[src/rtl/bcd2bin_seq.sv]
// bcd2bin_seq -- sequential packed-BCD to binary converter (reverse double-dabble).
//
// One bit of the binary result is produced per CONV cycle: the {digits, binary}
// register pair is shifted right by one, then every digit that now reads >= 8
// has 3 subtracted. After BIN_W iterations the binary register holds the value.
// One extra CONV cycle copies the result into bin_out on the way into DONE.
//
// Ports:
//   clk      in   sole clock, rising edge
//   rst_n    in   asynchronous active-low reset
//   start    in   convert bcd_in (ignored unless idle)
//   bcd_in   in   4*DIGITS packed BCD, digit 0 in [3:0]
//   busy     out  high in CONV and DONE
//   done     out  one-cycle pulse, bin_out/err valid
//   bin_out  out  BIN_W result, held until the next done
//   err      out  invalid-digit flag, qualified by done
//
// Build option: define BCD2BIN_ERR_EN to reject operands holding a digit > 9
// (done one cycle after acceptance with err=1, bin_out=0). Without it, err is
// tied low and such operands run through the normal algorithm.

// Per-digit correction after the shift: the bit shifted in from the next
// digit up is worth 5 but lands with weight 8, so take 3 back off.
module bcd2bin_seq_dfix (
  input  logic [3:0] d,
  output logic [3:0] q
);
  assign q = (d >= 4'd8) ? d - 4'd3 : d;
endmodule

module bcd2bin_seq #(
  parameter int DIGITS = 3,
  parameter int BIN_W  = 10
) (
  input  logic                  clk,
  input  logic                  rst_n,
  input  logic                  start,
  input  logic [4*DIGITS-1:0]   bcd_in,
  output logic                  busy,
  output logic                  done,
  output logic [BIN_W-1:0]      bin_out,
  output logic                  err
);
  localparam int CW = $clog2(BIN_W + 1);

  typedef enum logic [1:0] {IDLE, CONV, DONE} state_t;

  state_t                   state, state_nx;
  logic [DIGITS-1:0][3:0]   dig, dig_sh, dig_fix;
  logic [BIN_W-1:0]         bin, bin_sh;
  logic [CW-1:0]            cnt;
  logic                     bad;
  logic                     last;

  // Shift the whole {digits, binary} pair right by one; binary LSB falls off.
  assign {dig_sh, bin_sh} = {1'b0, dig, bin[BIN_W-1:1]};

  for (genvar g = 0; g < DIGITS; g++) begin : g_fix
    bcd2bin_seq_dfix u_fix (.d(dig_sh[g]), .q(dig_fix[g]));
  end

  // Counter reaching BIN_W marks the hand-off cycle (no shift).
  assign last = (cnt == CW'(BIN_W));

`ifdef BCD2BIN_ERR_EN
  always_comb begin
    bad = 1'b0;
    for (int i = 0; i < DIGITS; i++)
      if (bcd_in[4*i +: 4] > 4'd9) bad = 1'b1;
  end
`else
  assign bad = 1'b0;
`endif

  always_comb begin
    state_nx = state;
    case (state)
      IDLE:    if (start) state_nx = bad ? DONE : CONV;
      CONV:    if (last)  state_nx = DONE;
      DONE:    state_nx = IDLE;
      default: state_nx = IDLE;
    endcase
  end

  always_ff @(posedge clk or negedge rst_n) begin
    if (!rst_n) begin
      state   <= IDLE;
      dig     <= '0;
      bin     <= '0;
      cnt     <= '0;
      bin_out <= '0;
    end else begin
      state <= state_nx;
      case (state)
        IDLE: if (start) begin
          dig <= bcd_in;
          bin <= '0;
          cnt <= '0;
          // Rejected operand enters DONE straight away with a zero result.
          if (bad) bin_out <= '0;
        end
        CONV: if (last) begin
          bin_out <= bin;
        end else begin
          dig <= dig_fix;
          bin <= bin_sh;
          cnt <= cnt + CW'(1);
        end
        default: ;
      endcase
    end
  end

`ifdef BCD2BIN_ERR_EN
  logic err_q;
  // Captured at acceptance; only looked at while done is high.
  always_ff @(posedge clk or negedge rst_n) begin
    if (!rst_n)                     err_q <= 1'b0;
    else if (state == IDLE && start) err_q <= bad;
  end
  assign err = err_q;
`else
  assign err = 1'b0;
`endif

  assign busy = (state != IDLE);
  assign done = (state == DONE);

endmodule

[config.mk]
export PLATFORM = asap7
export DESIGN_NAME = bcd2bin_seq
export DESIGN_NICKNAME = d
export VERILOG_FILES = /design/src/rtl/bcd2bin_seq.sv
export SDC_FILE = /design/constraint.sdc
export NUM_CORES = 1
export LEC_CHECK = 0
export BUFFER_PORTS_ARGS = -buffer_cell BUFx3_ASAP7_75t_R
export CAP_MARGIN = 5
export CORE_MARGIN = 1
export CORE_UTILIZATION = 40
export CORNER = WC
export DETAILED_ROUTE_END_ITERATION = 7
export HOLD_SLACK_MARGIN = 6.0
export PLACE_DENSITY_LB_ADDON = 0.08
export SLEW_MARGIN = 20
export SYNTH_ARGS = -nofsm -noshare
export SYNTH_HDL_FRONTEND = slang
export SYNTH_SLANG_ARGS = --single-unit
[constraint.sdc]
# times in ps, capacitances in fF
create_clock -name clk -period 600 [get_ports clk]
set_clock_uncertainty 15 [all_clocks]
set_input_delay 60 -clock clk [delete_from_list [all_inputs] [get_ports clk]]
set_output_delay 60 -clock clk [all_outputs]
set_load 2 [all_outputs]
==> run_results.csv, run 1 <==
group,metric,value,unit
outcome,result_of_the_run,"completed",
floorplanning,io_pins,28,
clock_tree,post_cts_hold_buffer_count,4,
global_route,track_usage,6.21,%
power_and_ir_drop,gate_power_share,46.8,%
floorplanning,initial_utilization,41.0,%
power_and_ir_drop,p_leak,304,nW
synthesis,list_of_most_frequent_post_synthesis_cells,"38 x DFFASRHQNx1, 30 x INVx1, 14 x AND3x1",
critical_path,worstPathCellList,"NOR2x1 > BUFx3 > NAND2x1 > AOI21x1",
synthesis,synth_warnings,1,
floorplanning,floorplan.core_area,71.0,um2
critical_path,timing.critical_path.buf_inv,1,
layout,finalCoreUtilization,48.9,%
drt,m3_length,269,um
critical_path,crit_path_start_kind,"flip-flop",
placement,hpwlAfterDp,378,um
power_and_ir_drop,power.switching,0.000109,W
global_route,grt_pass1_wl,882,um
clock_tree,clk_root_buffer_cell,"BUFx2",
clock_tree,cts_tree,"done",
timing,crit_path_time_final,452,ps
synthesis,yosysUniqueCellTypes,32,
critical_path,crit_slowest_cell,"DFFASRHQNx1",
timing,timing.final.max_slew_violations,0,
critical_path,setup.worst_path.start,"state[0]",
drt,wl_per_cell,1.68,um
power_and_ir_drop,p_clk_share,11.3,%
timing,setup-violations-final,0,
placement,pre_cts_worst_setup_slack,156,ps
drt,routed_wl,536,um
timing,aggregate_negative_setup_slack,0,ps
synthesis,netlist.area_leader.share,49.5,%
clock_tree,cts-htree-levels,2,
drt,m2_length,216,um
clock_tree,cts_made_buffers,5,
synthesis,synthTopCellsByArea,"DFFASRHQNx1 49%, AO221x1 5.5%, INVx1 4.5%, AOI21x1 4.4%, AND3x1 4.2%",
clock_tree,cts_setup_buffers,0,
synthesis,synth_area,29.1,um2
layout,num-fill-cells,388,
clock_tree,cts.sink_count,38,
global_route,grt_pass1_vias,1835,
power_and_ir_drop,power_frac_seq,41.9,%
layout,area_delta_synth_final,19.2,%
drt,number_of_vias_in_the_routed_layout,1978,
drt,first_iter_violations,59,
placement,placement.io_buffers,26,
critical_path,worstPathMaxFanout,21,
floorplanning,die_boundary_height,10.5,um
global_route,total_gr_overflow,0,
clock_tree,clkSlewWorstSetupHoldPaths,55,ps
critical_path,endpoint_kind,"flip-flop",
run,max_cap_violations,0,
critical_path,worstPathRequired,631,ps
synthesis,synth_area_leader_cell,"DFFASRHQNx1",
power_and_ir_drop,power.share.switching,38.3,%
timing,slew_at_the_pin_closest_to_its_max_slew_limit,184,ps
critical_path,worst_path_dominant_cell_family,"simple AND/OR/NAND/NOR gates",
timing,grt_setup_unrepaired,"false",
timing,min_period_over_period,75.3,%
synthesis,synthesized_flop_and_latch_total,38,
placement,routabilityCongestion,0.510,
timing,max_clock_freq,2210,MHz
clock_tree,insertion_delay,81,ps
floorplanning,die_width,10.5,um
power_and_ir_drop,power_density,8180,nW/um2
drt,m4_length,38,um
synthesis,yosysSeqAreaShare,49.5,%
critical_path,crit-reg2reg-launch,"state[0]",
synthesis,postSynth.asyncResetShare,100,%
power_and_ir_drop,vdd_ir_drop_max,0.00153,V
timing,setup_slack_after_layout,148,ps
drt,ant_nets,0,
synthesis,post-synth-top-count-cell,"DFFASRHQNx1",
clock_tree,cts_max_path_buffers,2,
clock_tree,cts_repair_resize_count,0,
critical_path,cpPeakStageDelay,131,ps
floorplanning,placementRows,31,
layout,layout_net_count,271,
layout,drive_gt1_share,26.1,%
layout,num_antenna_cells,0,
synthesis,synthesis.instances,192,
floorplanning,floorplan.die_area,111,um2
critical_path,arrival,483,ps
global_route,grt_start_max_net_pins,39,
hold_path,worst_hold_path_type,"input pin to async pin",
timing,hold_slack,2.56,ps
synthesis,dominantRegCellSynth,"DFFASRHQNx1",
critical_path,worst-setup-path-type,"flip-flop to flip-flop",
drt,drt_pass1_iterations,4,
synthesis,synthesis.area_per_instance,0.152,um2
drt,avgViaCountPerCell,6.20,
timing,maxSlewHeadroom,42.6,%
timing,final_hold_violation_count,0,
drt,drc,0,
power_and_ir_drop,power_report.internal_total,0.000175,W
[power groups by stage]
stage               Combinational (W)   Clock, W  Sequential [W]
floorplan                    0.000114          0        0.000117
global placement             0.000133          0        0.000121
detailed placement           0.000133          0        0.000121
CTS                          0.000134  0.0000330        0.000119
global route                 0.000141  0.0000349        0.000121
finish                       0.000133  0.0000322        0.000119
[sequential cells by signal, summed over array words and instances (netlist names)]
signal,cells
bin,10
bin_out,10
bin_sh,1
cnt,4
dig,11
state,2
[final timing paths]
kind / endpoint / slack [ps] / cells after the start
min in group clk: dig[9] / 14 / 3
max: bin_out[9] / 148 / 4
min reg2reg: bin[8] / 64 / 1
max reg2reg: bin_out[9] / 148 / 4
min: dig[2] / 3 / 2
max in group asynchronous: bin_out[7] / 514 / 2
[logic make-up after synthesis]
kind of cell           Yosys count  synth area share (%)
AO/OA/AOI/OAI                   59                  24.9
XOR/XNOR                         4                  2.20
buffers and inverters           49                  10.5
flip-flops                      38                  49.5
other                            2                 0.300
AND/OR/NAND/NOR                 40                  12.7
[per-layer routing]
layer / GRT usage, % / vias up / share of wire, %
M3: 12.6 / 94 / 50
M7: 0 / - / 0
M6: 0 / 0 / 0
M5: 1.76 / 0 / 2.1
M1: - / 758 / -
M2: 13.9 / 1106 / 40
M4: 2.09 / 20 / 7.1
[cell type report]
type | count | area (um2) | share of cell area [%]
tie cells | 39 | 1.71 | 4.92
clock inverters | 2 | 0.146 | 0.420
inverters | 32 | 1.43 | 4.12
repair buffers | 37 | 3.09 | 8.91
flip-flops and latches | 38 | 14.4 | 41.5
clock buffers | 6 | 0.539 | 1.55
well taps | 62 | 1.81 | 5.21
multi-input cells | 103 | 11.6 | 33.4
[cell usage in the layout (no fill, tap or decap), drive strengths merged]
| cell type | instances |
|---|---|
| XOR2 | 3 |
| AO21 | 9 |
| NAND2 | 2 |
| AO221 | 14 |
| OR5 | 1 |
| INV | 34 |
| OA211 | 1 |
| AOI21 | 11 |
| OR4 | 1 |
| AND4 | 2 |
| AND2 | 5 |
| OR3 | 5 |
| AND3 | 14 |
| AOI211 | 2 |
| OAI21 | 10 |
| TIELO | 1 |
| NOR2 | 8 |
| OA21 | 2 |
| TIEHI | 38 |
| AND5 | 2 |
| AO32 | 9 |
| DFFASRHQN | 38 |
| BUF | 43 |
| AO33 | 1 |
| XNOR2 | 1 |
[through the flow]
step	area, um2	cells	total power, W
6_report	34.7	319	0.000284
3_3_place_gp	33.7	306	0.000254
5_1_grt	34.7	319	0.000297
3_5_place_dp	33.7	306	0.000254
4_1_cts	34.6	318	0.000286
2_1_floorplan	30.7	229	0.000231
(Power assumes the default switching activity.)
==> run 2, diff against run 1 <==
==> constraint.sdc (replaced) <==
# times in ps, capacitances in fF
create_clock -name clk -period 430 [get_ports clk]
set_clock_uncertainty 15 [all_clocks]
set_input_delay 43 -clock clk [delete_from_list [all_inputs] [get_ports clk]]
set_output_delay 43 -clock clk [all_outputs]
set_load 2 [all_outputs]
==> run 2 against run 1 <==
Net effect:
- register-to-register slack got worse by 110 ps
- largest cell class unchanged
- cell count is 4.4% higher
- critical path depth down 1
- largest power group unchanged
- sequential share of layout area down 1.6 points
- worst hold slack improved by 8.7 ps
- global-route usage is 0.064 points higher
- first-iteration DRC count up 34%
- final area increased by 3.9%
==> run_results.csv, run 2 (synthesis results as in run 1) <==
group,metric,value,unit
floorplanning,die_boundary_height,10.5,um
critical_path,worstPathMaxFanout,13,
global_route,total_gr_overflow,0,
floorplanning,placementRows,31,
layout,num_antenna_cells,0,
layout,commonest_cells_after_routing_fill_and_taps_aside,"38 x DFFASRHQNx1, 38 x TIEHIx1, 30 x INVx1",
layout,largest_register,"dig",
drt,m2_length,200,um
power_and_ir_drop,gate_power_share,47.3,%
timing,final_hold_violation_count,0,
floorplanning,die_width,10.5,um
drt,avgViaCountPerCell,6.09,
layout,area_delta_synth_final,23.8,%
drt,dr.max_layer_used,"M5",
drt,first_iter_violations,79,
clock_tree,cts_tree,"done",
critical_path,worstPathRequired,372,ps
clock_tree,clk_root_buffer_cell,"BUFx2",
critical_path,arrival,337,ps
timing,crit_path_time_final,395,ps
power_and_ir_drop,power_density,11300,nW/um2
timing,grt_setup_unrepaired,"false",
placement,routabilityCongestion,0.524,
power_and_ir_drop,power_frac_seq,40.2,%
clock_tree,cts_made_buffers,5,
hold_path,worst_hold_path_type,"input pin to flip-flop",
timing,timing.final.max_slew_violations,0,
drt,ant_nets,0,
timing,maxSlewHeadroom,61.6,%
clock_tree,clkSlewWorstSetupHoldPaths,54,ps
global_route,track_usage,6.28,%
drt,m3_length,273,um
outcome,result_of_the_run,"completed",
timing,min_period_over_period,91.8,%
floorplanning,initial_utilization,41.0,%
layout,num-fill-cells,409,
layout,finalCoreUtilization,50.8,%
timing,aggregate_negative_setup_slack,0,ps
critical_path,crit_path_start_kind,"flip-flop",
drt,routed_wl,535,um
layout,layout_net_count,285,
placement,placement.io_buffers,26,
global_route,grt_pass1_vias,1949,
layout,final-seq-area,14.4,um2
layout,multi_input_area,11.6,um2
drt,drc,0,
clock_tree,cts_max_path_buffers,2,
placement,hpwlAfterDp,377,um
power_and_ir_drop,power.share.switching,37.2,%
layout,drive_gt1_share,30.3,%
floorplanning,io_pins,28,
layout,flip_flop_count_of_the_largest_register_all_copies_and_words_added,11,
critical_path,worst-setup-path-type,"flip-flop to output port",
drt,drt_pass1_iterations,4,
timing,slew_at_the_pin_closest_to_its_max_slew_limit,123,ps
drt,number_of_vias_in_the_routed_layout,2027,
drt,m4_length,41,um
drt,wl_per_cell,1.61,um
critical_path,endpoint_kind,"output port",
layout,biggestRegsByFlops,"dig: 11 flops, bin: 10 flops, bin_out: 10 flops",
run,max_cap_violations,0,
timing,max_clock_freq,2530,MHz
power_and_ir_drop,power.switching,0.000152,W
timing,setup-violations-final,0,
clock_tree,cts_setup_buffers,0,
clock_tree,insertion_delay,79,ps
power_and_ir_drop,p_total,0.000408,W
clock_tree,cts.sink_count,38,
global_route,grt_pass1_wl,889,um
clock_tree,cts-htree-levels,2,
floorplanning,floorplan.die_area,111,um2
global_route,grt_start_max_net_pins,39,
power_and_ir_drop,p_leak,329,nW
floorplanning,floorplan.core_area,71.0,um2
power_and_ir_drop,vdd_ir_drop_max,0.00267,V
power_and_ir_drop,p_clk_share,12.5,%
power_and_ir_drop,power_report.internal_total,0.000256,W
-- run 2: changes by cell type in the layout (fill, tap and decap cells not counted), sizes merged --
| cell | change |
|---|---|
| BUF | +16 |
| INV | -2 |
-- run 2: cell type report --
cell class                 instances  area share [%]
clock buffer                       8            2.26
inverter                          32            3.96
multi-input combinational        103            32.3
sequential                        38            40.0
tap                               62            5.01
tie                               39            4.73
timing repair buffer              51            11.8
-- run 2: stage by stage --
stage,setup WS [ps],cells,instance area [um2],hold slack (ps)
CTS,14.8,330,35.8,6.04
global route,17.7,333,36.1,7.52
global placement,30.8,309,33.9,66.4
detailed placement,24.7,309,33.9,67.2
finish,35.1,333,36.1,11.3
floorplan,54.7,229,30.7,-0.248
-- run 2: power groups by stage --
stage          logic, W  registers (W)  clock network, W
5_1_grt        0.000205       0.000167         0.0000541
3_5_place_dp   0.000191       0.000167                 0
4_1_cts        0.000194       0.000165         0.0000518
3_3_place_gp   0.000191       0.000167                 0
2_1_floorplan  0.000159       0.000163                 0
6_report       0.000193       0.000164         0.0000509
-- run 2: final timing paths --
path / start / to / slack (ps) / cells past startpoint
worst min register to register: bin_out[0] / bin_out[0] / 67 / 1
min in group asynchronous: rst_n / dig[4] / 27 / 5
worst min-delay path: bcd_in[1] / dig[1] / 11 / 3
worst max-delay path: state[0] / busy / 35 / 3
max in group asynchronous: rst_n / bin_out[2] / 326 / 5
worst max register to register: state[1] / dig[3] / 40 / 5
-- run 2: worst max-delay path, cell delays in order (launching register included) --
cell         delay [ps]
DFFASRHQNx1         127
AND2x2               70
INVx1                27
BUFx3                33
-- run 2: metal layers --
metal  global-route usage (%)  vias up
M1                          -      786
M2                       13.4     1131
M3                       12.8       91
M4                       1.87       19
M5                       2.52        0
M6                          0        0
M7                          0        -
-- run 2: repair_timing --
| action | CTS | global route |
|---|---|---|
| endpoints found under the hold margin | 46 | 5 |
| hold buffers | 13 | 3 |
| setup endpoints to repair | 0 | 10 |
==> run 3, diff against run 2 <==
--- a/config.mk
+++ b/config.mk
@@ -6,7 +6,6 @@
 export NUM_CORES = 1
 export LEC_CHECK = 0
 export BUFFER_PORTS_ARGS = -buffer_cell BUFx3_ASAP7_75t_R
-export CAP_MARGIN = 5
 export CORE_MARGIN = 1
 export CORE_UTILIZATION = 40
 export CORNER = WC
@@ -16,4 +15,6 @@
 export SLEW_MARGIN = 20
 export SYNTH_ARGS = -nofsm -noshare
 export SYNTH_HDL_FRONTEND = slang
+export SYNTH_HIERARCHICAL = 1
+export SYNTH_MINIMUM_KEEP_SIZE = 0
 export SYNTH_SLANG_ARGS = --single-unit
==> run 3 against run 2 <==
Net effect:
- sequential share of layout area shrank 2.7 points
- register-to-register slack got worse by 15 ps
- sequential power rose by 9%
- synthesized cell count rose by 19%
- critical endpoint is now dig[9]
- largest cell class unchanged
- die area up 6.0%
- highest routed layer unchanged
- first-iteration DRC count decreased by 30%
- worst hold slack got worse by 3.7 ps
- fmax down 2.5%
- utilization rose by 0.089 points
==> run_results.csv, run 3 <==
group,metric,value,unit
floorplanning,floorplan.core_area,76.0,um2
clock_tree,cts_made_buffers,5,
clock_tree,insertion_delay,78,ps
critical_path,crit_path_start_kind,"flip-flop",
global_route,grt_start_max_net_pins,39,
synthesis,synthesis.area_per_instance,0.137,um2
synthesis,synthesized_flop_and_latch_total,38,
synthesis,synth_area_leader_cell,"DFFASRHQNx1",
critical_path,crit_slowest_cell,"DFFASRHQNx1",
placement,hpwlAfterDp,371,um
layout,area_delta_synth_final,23.7,%
clock_tree,clkSlewWorstSetupHoldPaths,53,ps
critical_path,crit-reg2reg-launch,"state[0]",
drt,m2_length,207,um
critical_path,worstPathRequired,467,ps
drt,drt_pass1_iterations,3,
floorplanning,floorplan.die_area,118,um2
synthesis,yosysSeqAreaShare,46.0,%
critical_path,reg2reg_setup_slack,25,ps
drt,routed_wl,530,um
layout,commonest_cells_after_routing_fill_and_taps_aside,"38 x DFFASRHQNx1, 38 x TIEHIx1, 32 x INVx1",
timing,max_clock_freq,2470,MHz
drt,m3_length,273,um
drt,wl_per_cell,1.40,um
timing,slew_at_the_pin_closest_to_its_max_slew_limit,117,ps
power_and_ir_drop,p_leak,342,nW
synthesis,synth_area,31.3,um2
timing,min_period_over_period,94.2,%
placement,routabilityCongestion,0.516,
timing,aggregate_negative_setup_slack,0,ps
global_route,grt_pass1_vias,1988,
placement,placement.io_buffers,26,
timing,timing.final.max_slew_violations,0,
clock_tree,cts_max_path_buffers,2,
floorplanning,die_width,10.8,um
clock_tree,cts-htree-levels,2,
floorplanning,placementRows,32,
layout,num-fill-cells,426,
outcome,result_of_the_run,"completed",
layout,biggestRegsByFlops,"dig: 11 flops, bin: 10 flops, bin_out: 10 flops",
floorplanning,initial_utilization,41.1,%
power_and_ir_drop,power_density,14400,nW/um2
synthesis,postSynth.asyncResetShare,100,%
synthesis,synthTopCellsByArea,"DFFASRHQNx1 46%, OA21x2 7.2%, AO21x1 5.9%, AND2x2 4.5%, AND3x1 4.5%",
drt,avgViaCountPerCell,5.44,
clock_tree,cts.sink_count,38,
drt,drc,0,
floorplanning,io_pins,28,
synthesis,dominantRegCellSynth,"DFFASRHQNx1",
synthesis,synth_warnings,35,
critical_path,rr_endpoint,"dig[9]",
layout,multi_input_area,13.9,um2
layout,drive_gt1_share,34.4,%
global_route,grt_pass1_wl,888,um
synthesis,post-synth-top-count-cell,"DFFASRHQNx1",
layout,num_antenna_cells,0,
run,max_cap_violations,0,
critical_path,endpoint_kind,"flip-flop",
power_and_ir_drop,vdd_ir_drop_max,0.00299,V
layout,flip_flop_count_of_the_largest_register_all_copies_and_words_added,11,
synthesis,netlist.area_leader.share,46.0,%
power_and_ir_drop,p_total,0.000558,W
synthesis,list_of_most_frequent_post_synthesis_cells,"38 x DFFASRHQNx1, 32 x INVx1, 22 x OA21x2, 21 x AO21x1",
critical_path,worstPathCellList,"INVx2 > BUFx2 > NAND2x1 > BUFx6f > AO21x1 > OA21x2",
critical_path,cpPeakStageDelay,121,ps
clock_tree,cts_tree,"done",
timing,crit_path_time_final,405,ps
critical_path,worstPathMaxFanout,14,
layout,final-seq-area,14.4,um2
drt,number_of_vias_in_the_routed_layout,2056,
drt,first_iter_violations,55,
timing,grt_setup_unrepaired,"false",
synthesis,synthesis.instances,228,
clock_tree,clk_root_buffer_cell,"BUFx2",
global_route,total_gr_overflow,0,
hold_path,worst_hold_path_type,"input pin to async pin",
timing,setup-violations-final,0,
layout,largest_register,"dig",
layout,layout_net_count,328,
timing,maxSlewHeadroom,63.3,%
global_route,track_usage,5.83,%
critical_path,worst-setup-path-type,"flip-flop to flip-flop",
timing,final_hold_violation_count,0,
critical_path,arrival,442,ps
floorplanning,die_boundary_height,10.8,um
drt,ant_nets,0,
synthesis,yosysUniqueCellTypes,28,
critical_path,timing.reg2reg.worst_path_depth,6,
drt,m4_length,31,um
==> run 3: timing repair <==
| action | 4_1_cts | 5_1_grt |
|---|---|---|
| endpoints found under the hold margin | 50 | 0 |
| setup buffers | 0 | 0 |
| hold buffers | 15 | 0 |
==> run 3: critical path: cells and delay by family (launching register included) <==
family	cells	cell delay, ps
AO/OA/AOI/OAI	2	61
buffers and inverters	3	125
flip-flops	1	121
AND/OR/NAND/NOR	1	55
==> run 3: area by class of cell <==
class / instances / share of cell area [%]
Timing Repair Buffer: 51 / 11.3
Sequential cell: 38 / 37.2
Multi-Input combinational cell: 141 / 35.9
Clock buffer: 8 / 2.11
Tap cell: 64 / 4.82
Inverter: 33 / 3.77
Tie cell: 43 / 4.86
==> run 3: worst max path at each step <==
stage / endpoint / slack, ps / start
after CTS: dig[1] / 24 / state[0]
after global routing: dig[1] / 8 / state[0]
after global placement: dig[5] / 34 / state[0]
final: dig[9] / 25 / state[0]
after detailed placement: dig[5] / 31 / state[0]
after floorplan: bin[9] / 48 / state[0]
==> run 3: stage by stage <==
step / util [%] / instance area [um2] / hold WS, ps / instances / setup WS, ps
global route: 50.9 / 38.7 / 9.65 / 378 / 7.52
floorplan: - / 33.1 / -0.248 / 269 / 48.5
global placement: 48.3 / 36.7 / 66.8 / 355 / 34.2
detailed placement: 48.3 / 36.7 / 66.1 / 355 / 31.5
finish: 50.9 / 38.7 / 7.62 / 378 / 25.1
CTS: 50.9 / 38.7 / 9.48 / 378 / 23.8
==> run 3: cell families (layout without fill, tap and decap cells) <==
logic type	Yosys count	in the layout	synth area share, %
AND/OR/NAND/NOR	76	76	21.7
AO/OA/AOI/OAI	56	56	18.0
buffers and inverters	47	92	9.27
flip-flops	38	38	46.0
XOR/XNOR	9	9	4.75
other	2	43	0.280
==> run 3: power by group <==
group / switching [W] / internal, W / total (W)
Combinational: 0.000143 / 0.000186 / 0.000330
Clock: 0.0000259 / 0.0000248 / 0.0000506
Sequential: 0.0000287 / 0.000149 / 0.000178
Total: 0.000198 / 0.000360 / 0.000558
==> run 3: layer usage <==
metal  share of wire [%]  vias to the layer above  GRT usage [%]
M1                     -                      847              -
M2                    39                     1130           12.3
M3                    52                       62           12.0
M4                   5.8                       17           2.04
M5                   3.2                        0           2.08
M6                     0                        0              0
M7                     0                        -              0
